--- src/rtl/core_launch_ctrl_pkg.sv ---
// Shared definitions for the core loader/launcher: FSM encoding, frame field
// widths and the instruction-length decode rule.
package core_launch_ctrl_pkg;

  localparam int INS_AW       = 8;
  localparam int DW           = 12;
  localparam int INS_LEN_ZERO = 256;
  localparam int INS_LW       = INS_AW + 1;

  typedef enum logic [4:0] {
    S_IDLE,
    S_INS_LEN,
    S_INS,
    S_DLEN_HI,
    S_DLEN_LO,
    S_DATA_HI,
    S_DATA_LO,
    S_RBASE_HI,
    S_RBASE_LO,
    S_RLEN_HI,
    S_RLEN_LO,
    S_WAIT_RDY,
    S_START,
    S_RUN,
    S_RD_REQ,
    S_RD_WAIT,
    S_OUT
  } state_e;

  // A length byte of zero stands for a full 256-entry program.
  function automatic logic [INS_LW-1:0] ins_len_decode(input logic [7:0] len_byte);
    return (len_byte == 8'd0) ? INS_LW'(INS_LEN_ZERO) : {1'b0, len_byte};
  endfunction

  function automatic logic is_byte_state(input state_e s);
    return s inside {S_INS_LEN, S_INS, S_DLEN_HI, S_DLEN_LO, S_DATA_HI, S_DATA_LO,
                     S_RBASE_HI, S_RBASE_LO, S_RLEN_HI, S_RLEN_LO};
  endfunction

endpackage

--- src/rtl/core_launch_ctrl_done_latch_bank.sv ---
// Per-core sticky done latches: set while enabled, cleared by clr_i,
// all_done_o high once every core has reported.
module done_latch_bank #(
  parameter int N = 2
) (
  input  logic         clk,
  input  logic         rst,
  input  logic         clr_i,
  input  logic         en_i,
  input  logic [N-1:0] done_i,
  output logic         all_done_o
);

  logic [N-1:0] latch_q, latch_d;

  // NOTE: default assignment first keeps every combinational block latch-free.
  always_comb begin
    latch_d = latch_q;
    if (clr_i) begin
      latch_d = '0;
    end else if (en_i) begin
      latch_d = latch_q | done_i;
    end
  end

  // NOTE: non-blocking assignments for all sequential state so every register samples pre-edge values.
  always_ff @(posedge clk) begin
    if (!rst) begin
      latch_q <= '0;
    end else begin
      latch_q <= latch_d;
    end
  end

  assign all_done_o = &latch_q;

endmodule

--- src/rtl/core_launch_ctrl.sv ---
// Host-side loader/launcher: loads instruction and data memory from a byte
// stream, launches all cores, waits for done, then streams a result window out.
module core_launch_ctrl
  import core_launch_ctrl_pkg::*;
#(
  parameter int N_CORES = 2,
  parameter int TIMEOUT = 4095
) (
  input  logic               clk,
  input  logic               rst,
  input  logic               host_valid,
  input  logic [7:0]         host_data,
  output logic               host_ready,
  output logic               ins_wr_en,
  output logic [INS_AW-1:0]  ins_addr,
  output logic [7:0]         ins_wr_data,
  output logic               dmem_wr_en,
  output logic [DW-1:0]      dmem_addr,
  output logic [DW-1:0]      dmem_wr_data,
  input  logic [DW-1:0]      dmem_rd_data,
  output logic               mem_sel,
  input  logic [N_CORES-1:0] core_ready,
  input  logic [N_CORES-1:0] core_done,
  output logic               core_start,
  output logic               out_valid,
  output logic [DW-1:0]      out_data,
  input  logic               out_ready,
  output logic               busy,
  output logic               err
);

  localparam int              TO_W   = (TIMEOUT < 2) ? 1 : $clog2(TIMEOUT + 1);
  localparam logic [TO_W-1:0] TO_END = TO_W'(TIMEOUT - 1);

  state_e              state_q, state_d;
  logic [INS_LW-1:0]   ins_len_q;
  logic [INS_AW-1:0]   ins_cnt_q;
  logic [3:0]          hi_q;
  logic [DW-1:0]       dlen_q, data_cnt_q;
  logic [DW-1:0]       rbase_q, rlen_q, rd_cnt_q;
  logic [DW-1:0]       out_q;
  logic [TO_W-1:0]     run_cnt_q;
  logic                err_q;

  logic                hs, all_done, timeout_hit;
  logic                ins_last, data_last, rd_last;
  logic [DW-1:0]       field12;

  assign hs          = host_valid && is_byte_state(state_q);
  assign field12     = {hi_q, host_data};
  assign ins_last    = ({1'b0, ins_cnt_q} + INS_LW'(1)) == ins_len_q;
  assign data_last   = (data_cnt_q + DW'(1)) == dlen_q;
  assign rd_last     = (rd_cnt_q + DW'(1)) == rlen_q;
  assign timeout_hit = (TIMEOUT != 0) && (run_cnt_q == TO_END);

  done_latch_bank #(.N(N_CORES)) u_done_bank (
    .clk        (clk),
    .rst        (rst),
    .clr_i      (state_q == S_START),
    .en_i       (state_q == S_RUN),
    .done_i     (core_done),
    .all_done_o (all_done)
  );

  always_ff @(posedge clk) begin
    if (!rst) begin
      state_q <= S_IDLE;
    end else begin
      state_q <= state_d;
    end
  end

  always_comb begin
    state_d = state_q;
    unique case (state_q)
      S_IDLE:     state_d = S_INS_LEN;
      S_INS_LEN:  if (hs) state_d = S_INS;
      S_INS:      if (hs && ins_last) state_d = S_DLEN_HI;
      S_DLEN_HI:  if (hs) state_d = S_DLEN_LO;
      S_DLEN_LO:  if (hs) state_d = (field12 == '0) ? S_RBASE_HI : S_DATA_HI;
      S_DATA_HI:  if (hs) state_d = S_DATA_LO;
      S_DATA_LO:  if (hs) state_d = data_last ? S_RBASE_HI : S_DATA_HI;
      S_RBASE_HI: if (hs) state_d = S_RBASE_LO;
      S_RBASE_LO: if (hs) state_d = S_RLEN_HI;
      S_RLEN_HI:  if (hs) state_d = S_RLEN_LO;
      S_RLEN_LO:  if (hs) state_d = S_WAIT_RDY;
      S_WAIT_RDY: if (&core_ready) state_d = S_START;
      S_START:    state_d = S_RUN;
      S_RUN:      if (all_done || timeout_hit) state_d = (rlen_q == '0) ? S_IDLE : S_RD_REQ;
      S_RD_REQ:   state_d = S_RD_WAIT;
      S_RD_WAIT:  state_d = S_OUT;
      S_OUT:      if (out_ready) state_d = rd_last ? S_IDLE : S_RD_REQ;
      default:    state_d = S_IDLE;
    endcase
  end

  always_comb begin
    host_ready   = is_byte_state(state_q);
    ins_wr_en    = (state_q == S_INS) && host_valid;
    ins_addr     = ins_cnt_q;
    ins_wr_data  = host_data;
    dmem_wr_en   = (state_q == S_DATA_LO) && host_valid;
    dmem_wr_data = field12;
    dmem_addr    = data_cnt_q;
    if (state_q inside {S_RD_REQ, S_RD_WAIT, S_OUT}) begin
      dmem_addr = rbase_q + rd_cnt_q;
    end
    mem_sel      = (state_q != S_RUN);
    core_start   = (state_q == S_START);
    out_valid    = (state_q == S_OUT);
    out_data     = out_q;
    busy         = (state_q != S_IDLE);
    err          = err_q;
  end

  // Frame fields and counters; HI bytes only ever contribute their low nibble.
  always_ff @(posedge clk) begin
    if (!rst) begin
      ins_len_q  <= '0;
      ins_cnt_q  <= '0;
      hi_q       <= '0;
      dlen_q     <= '0;
      data_cnt_q <= '0;
      rbase_q    <= '0;
      rlen_q     <= '0;
      rd_cnt_q   <= '0;
      out_q      <= '0;
      run_cnt_q  <= '0;
      err_q      <= 1'b0;
    end else begin
      unique case (state_q)
        S_IDLE: err_q <= 1'b0;
        S_INS_LEN: if (hs) begin
          ins_len_q <= ins_len_decode(host_data);
          ins_cnt_q <= '0;
        end
        S_INS: if (hs) ins_cnt_q <= ins_cnt_q + INS_AW'(1);
        S_DLEN_HI, S_DATA_HI, S_RBASE_HI, S_RLEN_HI: if (hs) hi_q <= host_data[3:0];
        S_DLEN_LO: if (hs) begin
          dlen_q     <= field12;
          data_cnt_q <= '0;
        end
        S_DATA_LO:  if (hs) data_cnt_q <= data_cnt_q + DW'(1);
        S_RBASE_LO: if (hs) rbase_q <= field12;
        S_RLEN_LO:  if (hs) rlen_q <= field12;
        S_START:    run_cnt_q <= '0;
        S_RUN: begin
          run_cnt_q <= run_cnt_q + TO_W'(1);
          rd_cnt_q  <= '0;
          if (!all_done && timeout_hit) err_q <= 1'b1;
        end
        S_RD_WAIT: out_q <= dmem_rd_data;
        S_OUT:     if (out_ready) rd_cnt_q <= rd_cnt_q + DW'(1);
        default: ;
      endcase
    end
  end

endmodule

--- config.mk ---
export PLATFORM = ihp-sg13g2
export DESIGN_NAME = core_launch_ctrl
export DESIGN_NICKNAME = d
export VERILOG_FILES = /design/src/rtl/core_launch_ctrl_pkg.sv /design/src/rtl/core_launch_ctrl_done_latch_bank.sv /design/src/rtl/core_launch_ctrl.sv
export SDC_FILE = /design/constraint.sdc
export NUM_CORES = 1
export LEC_CHECK = 0
export BUFFER_PORTS_ARGS = -buffer_cell sg13g2_buf_2
export CORE_ASPECT_RATIO = 1.4
export CORE_MARGIN = 35
export CORE_UTILIZATION = 45
export DETAILED_ROUTE_END_ITERATION = 16
export GPL_TIMING_DRIVEN = 0
export PLACE_DENSITY = 0.76
export SLEW_MARGIN = 20
export SYNTH_ARGS = -nofsm -noshare
export SYNTH_HDL_FRONTEND = slang
export SYNTH_HIERARCHICAL = 1
export SYNTH_SLANG_ARGS = --single-unit
--- constraint.sdc ---
create_clock -name clk -period 2.3 [get_ports clk]
set_clock_uncertainty 0.05 [all_clocks]
set_input_delay 0.345 -clock clk [delete_from_list [all_inputs] [get_ports clk]]
set_output_delay 0.345 -clock clk [all_outputs]
set_load 0.01 [all_outputs]
-- Word-level counts from Yosys, hierarchy flattened
Index checks and enable logic that the tools add are counted.
W data, S select, Z words.
- equality and inequality tests: 36
- add/sub/neg operators: 6
- reductions and logical operators: 33
- bitwise gates (word level): 2
- multiplexer cells: 31
- operator list (operator ; count):
    $pmux W5 S17 ; 1
    $pmux W12 S2 ; 3
    $mux W5 ; 13
    $mux W12 ; 4
    $eq A5 B4 Y1 const B ; 8
    $add A12 B1 Y12 const B ; 3
    $ne A2 B2 Y1 const B ; 13
    $eq A12 B12 Y1 ; 2
    $logic_not A12 Y1 ; 2
    $eq A5 B3 Y1 const B ; 4
    $reduce_and A2 Y1 ; 9
    $mux W8 ; 2
    $pmux W8 S2 ; 1
    $reduce_and A13 Y1 ; 1
    $add A12 B12 Y12 ; 1
    $eq A12 B12 Y1 const B ; 1
    $eq A5 B2 Y1 const B ; 2
    $reduce_bool A10 Y1 ; 1
    $reduce_bool A2 Y1 ; 5
    $add A8 B1 Y9 const B ; 1
    $eq A9 B9 Y1 ; 1
    $mux W9 ; 1
    $add A8 B1 Y8 const B ; 1
    $logic_not A8 Y1 ; 1
    19 further kinds ; 27
- register bits: 113
- output and inout port bits: 60
- bits of input ports: 28

-- Depth between registers and ports, before layout
Gate-level depths: netlist of the first run.
- depth in word-level cells: 6
- gate-level depth with buffers: 11
- depth with buffers taken out: 8

-- Cells and area by module
The synthesis of the first run kept the hierarchy.
- modules (own cells, without submodules) (module ; area each (um2) ; sequential area each (um2) ; times used ; cells each):
    core_launch_ctrl ; 13280.5 ; 5437.8 ; 1 ; 893
    done_latch_bank ; 156.0 ; 98.0 ; 1 ; 9

-- Worst setup path before layout of the first run
No wires, ideal clock.
- path kind: reg2out
- from: register rd_cnt_q[1]
- to: output dmem_addr[11]
- stages on the path, launching flop included: 11
- required time: 1.905 ns
- slack: 0.524 ns
- arrival time: 1.381 ns
- path through: dfrbpq_1 -> buf_16 -> nor2_1 -> o21ai_1 -> a221oi_1 -> buf_1 -> a21oi_1 -> nor4_1 -> a21o_1 -> a21oi_1 -> nor3_1
- cells in the longest elaborated chain, start to end: 2
- RTL lines (item ; line ; RTL):
    start: declaration ; core_launch_ctrl.sv:40 ; logic [DW-1:0] rbase_q, rlen_q, rd_cnt_q;
    start signal: assignment ; core_launch_ctrl.sv:153 ; S_OUT: if (out_ready) rd_cnt_q <= rd_cnt_q + DW'(1);
    $add A12 B12 Y12 ; core_launch_ctrl.sv:106 ; dmem_addr = rbase_q + rd_cnt_q;
    $mux W12 ; core_launch_ctrl.sv:105 ; if (state_q inside {S_RD_REQ, S_RD_WAIT, S_OUT}) begin
    end: declaration ; core_launch_ctrl.sv:18 ; output logic [DW-1:0] dmem_addr,
Every way passes these cells.

-- Worst setup path after layout of the first run
- from: register rd_cnt_q[3]
- to: output dmem_addr[10]
The elaborated chain is that of the path after synthesis.

==> impl_metrics.json, run 1 <==
{
  "place_inst": 1146,
  "multi_input_area_mm2": 0.00681,
  "drtPass1Iterations": 4,
  "drcViolationCount": 0,
  "fmax_ghz": 0.434,
  "fin_setup_tns_ns": -0.00617,
  "grt_pass1_wl_um": 49100,
  "grt-ovfl-total": 0,
  "min_period_ns": 2.31,
  "hold_class": "primary input to flop",
  "cts_tree": "built",
  "antenna_cells": 0,
  "drt-metal2-wl_um": 17500,
  "ys_warn_count": 4,
  "status": "complete, but fails checks",
  "routabilityCongestion": 0.558,
  "seq_area_frac_synth_pct": 41.2,
  "fin_util_pct": 59.0,
  "required_ns": 1.90,
  "busiest_layer": "Metal2",
  "setup_violations": 1,
  "wl_per_cell_um": 26.3,
  "ys_types": 35,
  "grtUsagemetal2_pct": 18.7,
  "slew-limit-headroom_pct": 86.5,
  "leakagePower_nw": 852,
  "critPathArrivalTime_ns": 1.91,
  "ys_ff_latch": 113,
  "wl_metal3_um": 13200,
  "critPathKind": "flop to output port",
  "clock-root-buffer": "buf_8",
  "drv_cap": 0,
  "fin_crit_sh_pct": 100,
  "fanout_violations": 1,
  "rrSetupSlack_ns": 0.15,
  "grt_use_total_pct": 7.10,
  "dp_hpwl_um": 24600,
  "seq_area_mm2": 0.00554,
  "hold_viol": 0,
  "core_mm2": 0.0292,
  "avgSynthCellArea_um2": 14.9,
  "cp_max_fo": 8,
  "routed_wl_um": 32300,
  "numCtsBuffers": 49,
  "grt_max_degree": 17,
  "die_y_um": 274,
  "stdcell_count": 1230,
  "fin_nets": 1245,
  "drtIter0Drc": 506,
  "dieArea_mm2": 0.0593,
  "vdd_drop_max_mv": 8.82,
  "initial_core_util_pct": 46.0,
  "synthFlopType": "dfrbpq_1",
  "finalMaxSlewViolations": 0,
  "ctsHoldBuffers": 0,
  "finalWorstSetupSlack_ns": -0.00617,
  "vias_per_cell": 5.84,
  "p_per_area_mw_per_mm2": 382,
  "tightest_slew_ns": 0.340,
  "drive_gt1_share_pct": 16.5,
  "syn_area_mm2": 0.0134,
  "worst_setup_path_end_kind": "output port",
  "path_clk_slew_ns": 0.02,
  "vias": 7181,
  "ant_nets": 0,
  "grt_pass1_vias": 6961,
  "rsz0062_at_grt": "yes",
  "fp-row-count": 53,
  "io_pins": 88,
  "portBuffers": 84,
  "fp.dieW_um": 216,
  "antenna_found_initial": 0,
  "clkLatencyLatePin_ns": 0.37,
  "metal4WireLength_um": 1570,
  "synthCells": 902,
  "taps": 0,
  "grt_use_metal3_pct": 10.4,
  "pre_cts_ws_ns": -0.0194,
  "use_metal4_pct": 0.151,
  "cts_sinks": 113,
  "critPathLaunchType": "flop",
  "final.fill_count": 1606,
  "htreeDepth": 5,
  "violations": "fanout limit, setup timing",
  "area_growth_pct": 28.4,
  "clockBufferDepth": 3
}
==> per-layer routing <==
layer / part of all wire (%) / up-vias
Metal1: - / 3701
Metal4: 4.9 / 8
Metal3: 41 / 270
Metal5: 0.13 / -
Metal2: 54 / 3202
==> Yosys cell counts (7+ instances only) <==
library cell	instances	share of area [%]
nand3_1	34	2.3
or2_1	9	0.61
buf_1	77	4.2
nor2_1	86	4.6
buf_8	9	1.6
nor3_1	28	1.9
and2_1	50	3.4
inv_1	19	0.77
xor2_1	16	1.7
buf_2	12	0.81
nand2b_1	15	1.0
a221oi_1	8	0.86
dfrbpq_1	113	41
nor2b_1	15	1.0
o21ai_1	72	4.9
xnor2_1	34	3.7
a21oi_1	69	4.7
mux2_1	46	6.2
nand4_1	10	0.81
nand2_1	80	4.3
a22oi_1	24	1.9
a21o_1	23	2.2
nor4_1	16	1.3
nand3b_1	7	0.66
==> worst max-delay path, cell delays in order (launching register included) <==
cell,delay (ns)
dfrbpq_1,0.18
buf_8,0.08
buf_8,0.08
nor2_2,0.07
nor3_2,0.05
a221oi_1,0.20
buf_2,0.15
a21oi_2,0.04
nor4_2,0.19
buf_1,0.13
a21oi_2,0.04
or4_1,0.20
nand3_1,0.04
buf_2,0.10
==> cells by family (layout without fill, tap and decap cells) <==
| group | after synthesis | after routing | share of synthesized area, % |
|---|---|---|---|
| AO/OA/AOI/OAI | 196 | 196 | 14.5 |
| XOR/XNOR | 50 | 50 | 5.40 |
| other | 2 | 113 | 0.108 |
| flip-flops | 113 | 113 | 41.2 |
| buffers and inverters | 126 | 343 | 8.72 |
| multiplexers | 46 | 46 | 6.21 |
| AND/OR/NAND/NOR | 369 | 369 | 23.9 |
==> placed cells by master (no fill, tap or decap), drive strengths merged <==
cell,Yosys,final
a21o,23,23
a21oi,69,69
a221oi,8,8
a22oi,24,24
and2,50,50
and3,5,5
and4,6,6
buf,106,308
dfrbpq,113,113
inv,20,35
mux2,46,46
nand2,80,80
nand2b,15,15
nand3,34,34
nand3b,7,7
nand4,10,10
nor2,88,88
nor2b,15,15
nor3,28,28
nor4,17,17
o21ai,72,72
or2,10,10
or3,2,2
or4,2,2
tiehi,2,113
xnor2,34,34
xor2,16,16
==> path summary, 6_finish.rpt <==
| path | startpoint | end | cells after the start |
|---|---|---|---|
| setup / recovery | rd_cnt_q[3]$_SDFFE_PN0P_ | dmem_addr[10] | 13 |
| hold / removal | dmem_rd_data[0] | out_data[0]$_SDFFE_PN0P_ | 3 |
| setup reg to reg | rd_cnt_q[0]$_SDFFE_PN0P_ | state_q[3]$_SDFFE_PN0P_ | 12 |
| hold reg to reg | u_done_bank/latch_q[0]$_SDFFE_PP0P_ | u_done_bank/latch_q[0]$_SDFFE_PP0P_ | 2 |
==> state kept, by name, indices dropped and copies added, names as in the netlist <==
| signal | count |
|---|---|
| data_cnt_q | 12 |
| dlen_q | 12 |
| out_data | 12 |
| rbase_q | 12 |
| rd_cnt_q | 12 |
| rlen_q | 12 |
| run_cnt_q | 12 |
| ins_len_q | 9 |
| ins_addr | 8 |
| state_q | 5 |
| hi_q | 4 |
| u_done_bank/latch_q | 2 |
| err | 1 |
==> report_power, final <==
group / switching (mW) / internal, mW
Sequential: 0.0493 / 2.79
Clock: 0.808 / 2.08
Combinational: 0.509 / 0.354
Total: 1.37 / 5.22
==> area by class of cell <==
class | count | share of cell area [%]
Clock buffer | 49 | 8.72
Multi-Input combinational cell | 661 | 39.5
Tie cell | 113 | 4.75
Timing Repair Buffer | 155 | 7.97
Inverter | 20 | 0.662
Buffer | 104 | 5.86
Sequential cell | 113 | 32.1
Clock inverter | 15 | 0.473
==> stage by stage <==
step                      instance area [µm²]  hold WS (ns)  power (mW)
final                                   17300        0.0945        6.58
after global routing                    17300        0.0609        6.81
after CTS                               17100        0.0676        6.58
after detailed placement                15400         0.223        3.67
after global placement                  15000         0.223        3.61
after floorplan                         14200         0.210        3.38
==> repair_timing <==
item                                    in CTS  in global routing
setup buffers                               10                 12
endpoints found under the setup margin      11                 13
gates resized for setup                     31                 15
pin swaps                                   10                 26
No activity file was read; power rests on OpenSTA's default activity.
==> inputs of run 2 (changes only) <==
--- a/config.mk
+++ b/config.mk
@@ -6,11 +6,12 @@
 export NUM_CORES = 1
 export LEC_CHECK = 0
 export BUFFER_PORTS_ARGS = -buffer_cell sg13g2_buf_2
-export CORE_ASPECT_RATIO = 1.4
 export CORE_MARGIN = 35
 export CORE_UTILIZATION = 45
 export DETAILED_ROUTE_END_ITERATION = 16
 export GPL_TIMING_DRIVEN = 0
+export HOLD_SLACK_MARGIN = 0.12
+export MAX_ROUTING_LAYER = Metal4
 export PLACE_DENSITY = 0.76
 export SLEW_MARGIN = 20
 export SYNTH_ARGS = -nofsm -noshare
==> impl_metrics.json, run 2 (synthesis results as in run 1) <==
{
  "dpl_cell_area_mm2": 0.0154,
  "grt_max_degree": 17,
  "taps": 0,
  "leakagePower_nw": 814,
  "stdcell_area_mm2": 0.0175,
  "critPathKind": "flop to output port",
  "required_ns": 1.90,
  "ant_nets": 0,
  "power_mw": 6.66,
  "clkPwrFrac_pct": 43.9,
  "fp-row-count": 44,
  "core_mm2": 0.0287,
  "slowest_stage": "dfrbpq_2",
  "cts_sinks": 113,
  "max_stage_delay_ns": 0.20,
  "violations": "fanout limit",
  "routabilityCongestion": 0.671,
  "slew-limit-headroom_pct": 86.6,
  "final.fill_count": 1508,
  "power.internal_mw": 5.25,
  "portBuffers": 84,
  "grt-ovfl-total": 0,
  "grt_pass1_wl_um": 50100,
  "io_pins": 88,
  "p_comb_share_pct": 13.6,
  "finalMaxSlewViolations": 0,
  "metal4WireLength_um": 1320,
  "area_growth_pct": 30.3,
  "fin_nets": 1257,
  "clkLatencyLatePin_ns": 0.37,
  "wl_per_cell_um": 26.9,
  "hold_class": "primary input to flop",
  "initial_core_util_pct": 46.9,
  "path_cells": "buf_16 > nor2_2 > o21ai_1 > buf_2 > a221oi_1 > buf_2 > a21oi_2 > nor4_2 > buf_2 > a21o_1 > a21o_1 > nand3_1 > buf_2",
  "tightest_slew_ns": 0.335,
  "fanout_violations": 1,
  "cp_num_buf_inv": 5,
  "drv_cap": 0,
  "critPathArrivalTime_ns": 1.85,
  "drtIter0Drc": 360,
  "numCtsBuffers": 49,
  "p_switching_mw": 1.41,
  "fin_setup_tns_ns": 0,
  "worst_setup_path_end_kind": "output port",
  "dieArea_mm2": 0.0590,
  "mostFrequentLayoutCells": "buf_1 (127), tiehi (113), dfrbpq_1 (111), buf_2 (103), nor2_1 (83)",
  "fp.dieW_um": 243,
  "setup_violations": 0,
  "rsz0062_at_grt": "yes",
  "antenna_found_initial": 0,
  "wl_metal3_um": 14500,
  "antenna_cells": 0,
  "drtPass1Iterations": 4,
  "htreeDepth": 5,
  "clockBufferDepth": 3,
  "routed_wl_um": 33400,
  "pwr-share-seq_pct": 42.5,
  "rrSetupSlack_ns": 0.15,
  "dp_hpwl_um": 25200,
  "hold_viol": 0,
  "drcViolationCount": 0,
  "die_y_um": 243,
  "critical_path.top_delay_family": "buffers and inverters",
  "multi_input_area_mm2": 0.00679,
  "cp_max_fo": 8,
  "grt_pass1_vias": 7099,
  "vdd_drop_max_mv": 7.26,
  "cp_common_cell": "buf_2",
  "drt-metal2-wl_um": 17500,
  "p_per_area_mw_per_mm2": 380,
  "min_period_ns": 2.24,
  "status": "complete, but fails checks",
  "drive_gt1_share_pct": 15.9,
  "grt_use_total_pct": 10.3,
  "fmax_ghz": 0.446,
  "vias": 7095,
  "critPathLaunchType": "flop",
  "final_common_cell": "buf_1",
  "swShare_pct": 21.2,
  "clock-root-buffer": "buf_8",
  "fin_crit_sh_pct": 97.5,
  "cts_tree": "built",
  "seq_area_mm2": 0.00554,
  "vias_per_cell": 5.71,
  "path_clk_slew_ns": 0.02
}
==> run 2: power by group through the flow <==
stage          logic [mW]  registers [mW]  clock network, mW
2_1_floorplan       0.541            2.84                  0
3_3_place_gp        0.766            2.85                  0
3_5_place_dp        0.822            2.85                  0
4_1_cts             0.861            2.83               2.93
5_1_grt             0.991            2.84               3.05
6_report            0.906            2.83               2.92
==> run 2: what timing repair did <==
action	4_1_cts	5_1_grt
setup buffers	6	12
endpoints found under the setup margin	12	13
hold endpoints to repair	14	0
hold buffers	15	0
resized for setup	23	20
pin swaps	11	19
==> run 2: layer usage <==
layer	up-vias	share of wire, %	track usage [%]
Metal1	3719	-	-
Metal4	0	4.0	0.286
Metal5	-	0	-
Metal2	3173	53	18.5
Metal3	203	43	11.9
==> run 2: tightest hold or removal path: cells and delay by family <==
| kind | cells | cell delay, ns |
|---|---|---|
| compound gates | 1 | 0.08 |
| simple gates | 1 | 0.03 |
| buf+inv | 1 | 0.06 |
==> run 2: final timing paths <==
path	start	endpoint	cells after the start
worst max-delay path	rd_cnt_q[1]$_SDFFE_PN0P_	dmem_addr[10]	13
worst min-delay path	core_done[1]	u_done_bank/latch_q[1]$_SDFFE_PP0P_	3
worst max register to register	rd_cnt_q[0]$_SDFFE_PN0P_	state_q[2]$_SDFFE_PN0P_	11
worst min register to register	u_done_bank/latch_q[1]$_SDFFE_PP0P_	u_done_bank/latch_q[1]$_SDFFE_PP0P_	2
==> run 2: layout make-up <==
type                       count  share of cell area, %
buffer                       105                   5.90
clock buffer                  49                   8.59
clock inverter                15                  0.466
inverter                      20                  0.653
multi-input combinational    661                   38.8
sequential                   113                   31.6
tie                          113                   4.68
timing repair buffer         166                   9.29
==> run 2: through the flow <==
stage | hold WS, ns | utilization, % | cells | setup slack [ns]
floorplan | 0.210 | - | 1013 | 0.524
global placement | 0.222 | 52.4 | 1097 | 0.209
detailed placement | 0.224 | 53.6 | 1146 | -0.0207
CTS | 0.129 | 60.5 | 1231 | -0.00766
global route | 0.128 | 61.1 | 1242 | -0.0578
finish | 0.137 | 61.1 | 1242 | 0.0567
==> inputs of run 3 (changes only) <==
==> constraint.sdc (replaced) <==
create_clock -name clk -period 2.6 [get_ports clk]
set_clock_uncertainty 0.05 [all_clocks]
set_input_delay 0.39 -clock clk [delete_from_list [all_inputs] [get_ports clk]]
set_output_delay 0.39 -clock clk [all_outputs]
set_load 0.01 [all_outputs]
==> impl_metrics.json, run 3 (synthesis results as in run 1) <==
{
  "rr_startpoint": "rd_cnt_q[0]$_SDFFE_PN0P_",
  "core_mm2": 0.0287,
  "min_period_ns": 2.50,
  "critPathLaunchType": "flop",
  "mostFrequentLayoutCells": "buf_1 (123), dfrbpq_1 (113), tiehi (113), buf_2 (104), nor2_1 (86)",
  "antenna_cells": 0,
  "r2r.worst_path.cells": 10,
  "crit_start": "rd_cnt_q[1]$_SDFFE_PN0P_",
  "clock-root-buffer": "buf_8",
  "routabilityCongestion": 0.671,
  "portBuffers": 84,
  "tightest_slew_ns": 0.330,
  "drtPass1Iterations": 4,
  "required_ns": 2.16,
  "drcViolationCount": 0,
  "fp.dieW_um": 243,
  "area_growth_pct": 27.4,
  "vdd_drop_max_mv": 6.79,
  "grt_max_degree": 17,
  "antenna_found_initial": 0,
  "multi_input_area_mm2": 0.00676,
  "setup_violations": 0,
  "place_inst": 1146,
  "routed_wl_um": 32600,
  "holdWs_ns": 0.144,
  "die_y_um": 243,
  "critPathKind": "flop to output port",
  "stdcell_count": 1220,
  "worst_setup_path_end_kind": "output port",
  "rrSetupSlack_ns": 0.31,
  "min_to": "out_data[10]$_SDFFE_PN0P_",
  "htreeDepth": 5,
  "leakagePower_nw": 827,
  "cp_max_fo": 8,
  "fp-row-count": 44,
  "power_mw": 5.84,
  "slew-limit-headroom_pct": 86.8,
  "taps": 0,
  "grt_pass1_vias": 7031,
  "p_per_area_mw_per_mm2": 341,
  "wl_per_cell_um": 26.8,
  "r2r_end": "state_q[3]$_SDFFE_PN0P_",
  "drtIter0Drc": 291,
  "violations": "fanout limit",
  "vias_per_cell": 5.74,
  "vias": 7006,
  "status": "complete, but fails checks",
  "finalWorstSetupSlack_ns": 0.105,
  "numCtsBuffers": 49,
  "hold_class": "primary input to flop",
  "fin_nets": 1235,
  "dieArea_mm2": 0.0590,
  "pre_cts_ws_ns": 0.234,
  "fanout_violations": 1,
  "initial_core_util_pct": 46.9,
  "grt_use_total_pct": 10.1,
  "critPathArrivalTime_ns": 2.06,
  "cts_tree": "built",
  "fmax_ghz": 0.401,
  "worstHoldStart": "dmem_rd_data[10]",
  "dpl_cell_area_mm2": 0.0154,
  "clkLatencyLatePin_ns": 0.37,
  "hold_viol": 0,
  "fin_crit_sh_pct": 96.0,
  "holdPathStages": 3,
  "clockBufferDepth": 3,
  "dp_hpwl_um": 25200,
  "final_common_cell": "buf_1",
  "grt_pass1_wl_um": 49200,
  "path_clk_slew_ns": 0.02,
  "grt-ovfl-total": 0,
  "seq_area_mm2": 0.00554,
  "final.fill_count": 1549,
  "io_pins": 88,
  "finalMaxSlewViolations": 0,
  "ant_nets": 0,
  "stdcell_area_mm2": 0.0171,
  "cts_sinks": 113,
  "drive_gt1_share_pct": 14.8,
  "drv_cap": 0
}
## run 3: cell types whose count changed in the layout (fill, tap and decap cells not counted), moves of 3 or more
cell and change:
buf_1 -4, buf_4 -4, buf_8 -4, dlygate4sd3_1 -11, nor2_1 +3, nor2_2 -3
## run 3: metal layers
| metal | part of all wire, % | routed length [µm] | global-route usage, % |
|---|---|---|---|
| Metal3 | 44 | 14500 | 11.9 |
| Metal5 | 0 | 0 | - |
| Metal2 | 52 | 16900 | 17.8 |
| Metal4 | 4.0 | 1300 | 0.286 |
## run 3: cell type report
type                            count  share of cell area [%]
Timing Repair Buffer              143                    7.28
Multi-Input combinational cell    661                    39.5
Clock buffer                       49                    8.79
Clock inverter                     15                   0.477
Sequential cell                   113                    32.3
Buffer                            106                    6.19
Tie cell                          113                    4.79
Inverter                           20                   0.668
## run 3: worst max-delay path by stage
stage,depth (start not counted),end,slack [ns]
finish,14,dmem_addr[10],0.10
global route,14,dmem_addr[10],-0.03
CTS,13,dmem_addr[10],0.01
detailed placement,12,dmem_addr[10],0.23
global placement,11,dmem_addr[10],0.46
floorplan,10,dmem_addr[11],0.78
## run 3: per-stage QoR
step	TNS (ns)	utilization, %
after floorplan	0	-
after global placement	0	52.4
after detailed placement	0	53.6
after CTS	0	59.4
after global routing	-0.0294	59.7
final	0	59.7
## run 3: where the power goes
group | switching [mW] | internal [mW] | total, mW
Combinational | 0.448 | 0.303 | 0.752
Clock | 0.743 | 1.84 | 2.58
Sequential | 0.0414 | 2.46 | 2.51
Total | 1.23 | 4.61 | 5.84
## run 3: timing repair
item | CTS | global route
hold buffers | 2 | 2
endpoints found under the hold margin | 2 | 2
gates resized for setup | 3 | 9
setup buffers | 1 | 5
pin swaps | 3 | 7
setup endpoints to repair | 6 | 10
## run 3: critical path: stages (launching register included)
cell and delay [ns]:
dfrbpq_1 0.20, buf_16 0.09, buf_4 0.10, nor2_1 0.08, o21ai_1 0.08, buf_2 0.11, a221oi_1 0.17, buf_2 0.13
a21oi_1 0.05, nor4_2 0.16, buf_2 0.13, a21o_1 0.08, a21o_1 0.11, nand3_1 0.09, buf_2 0.11
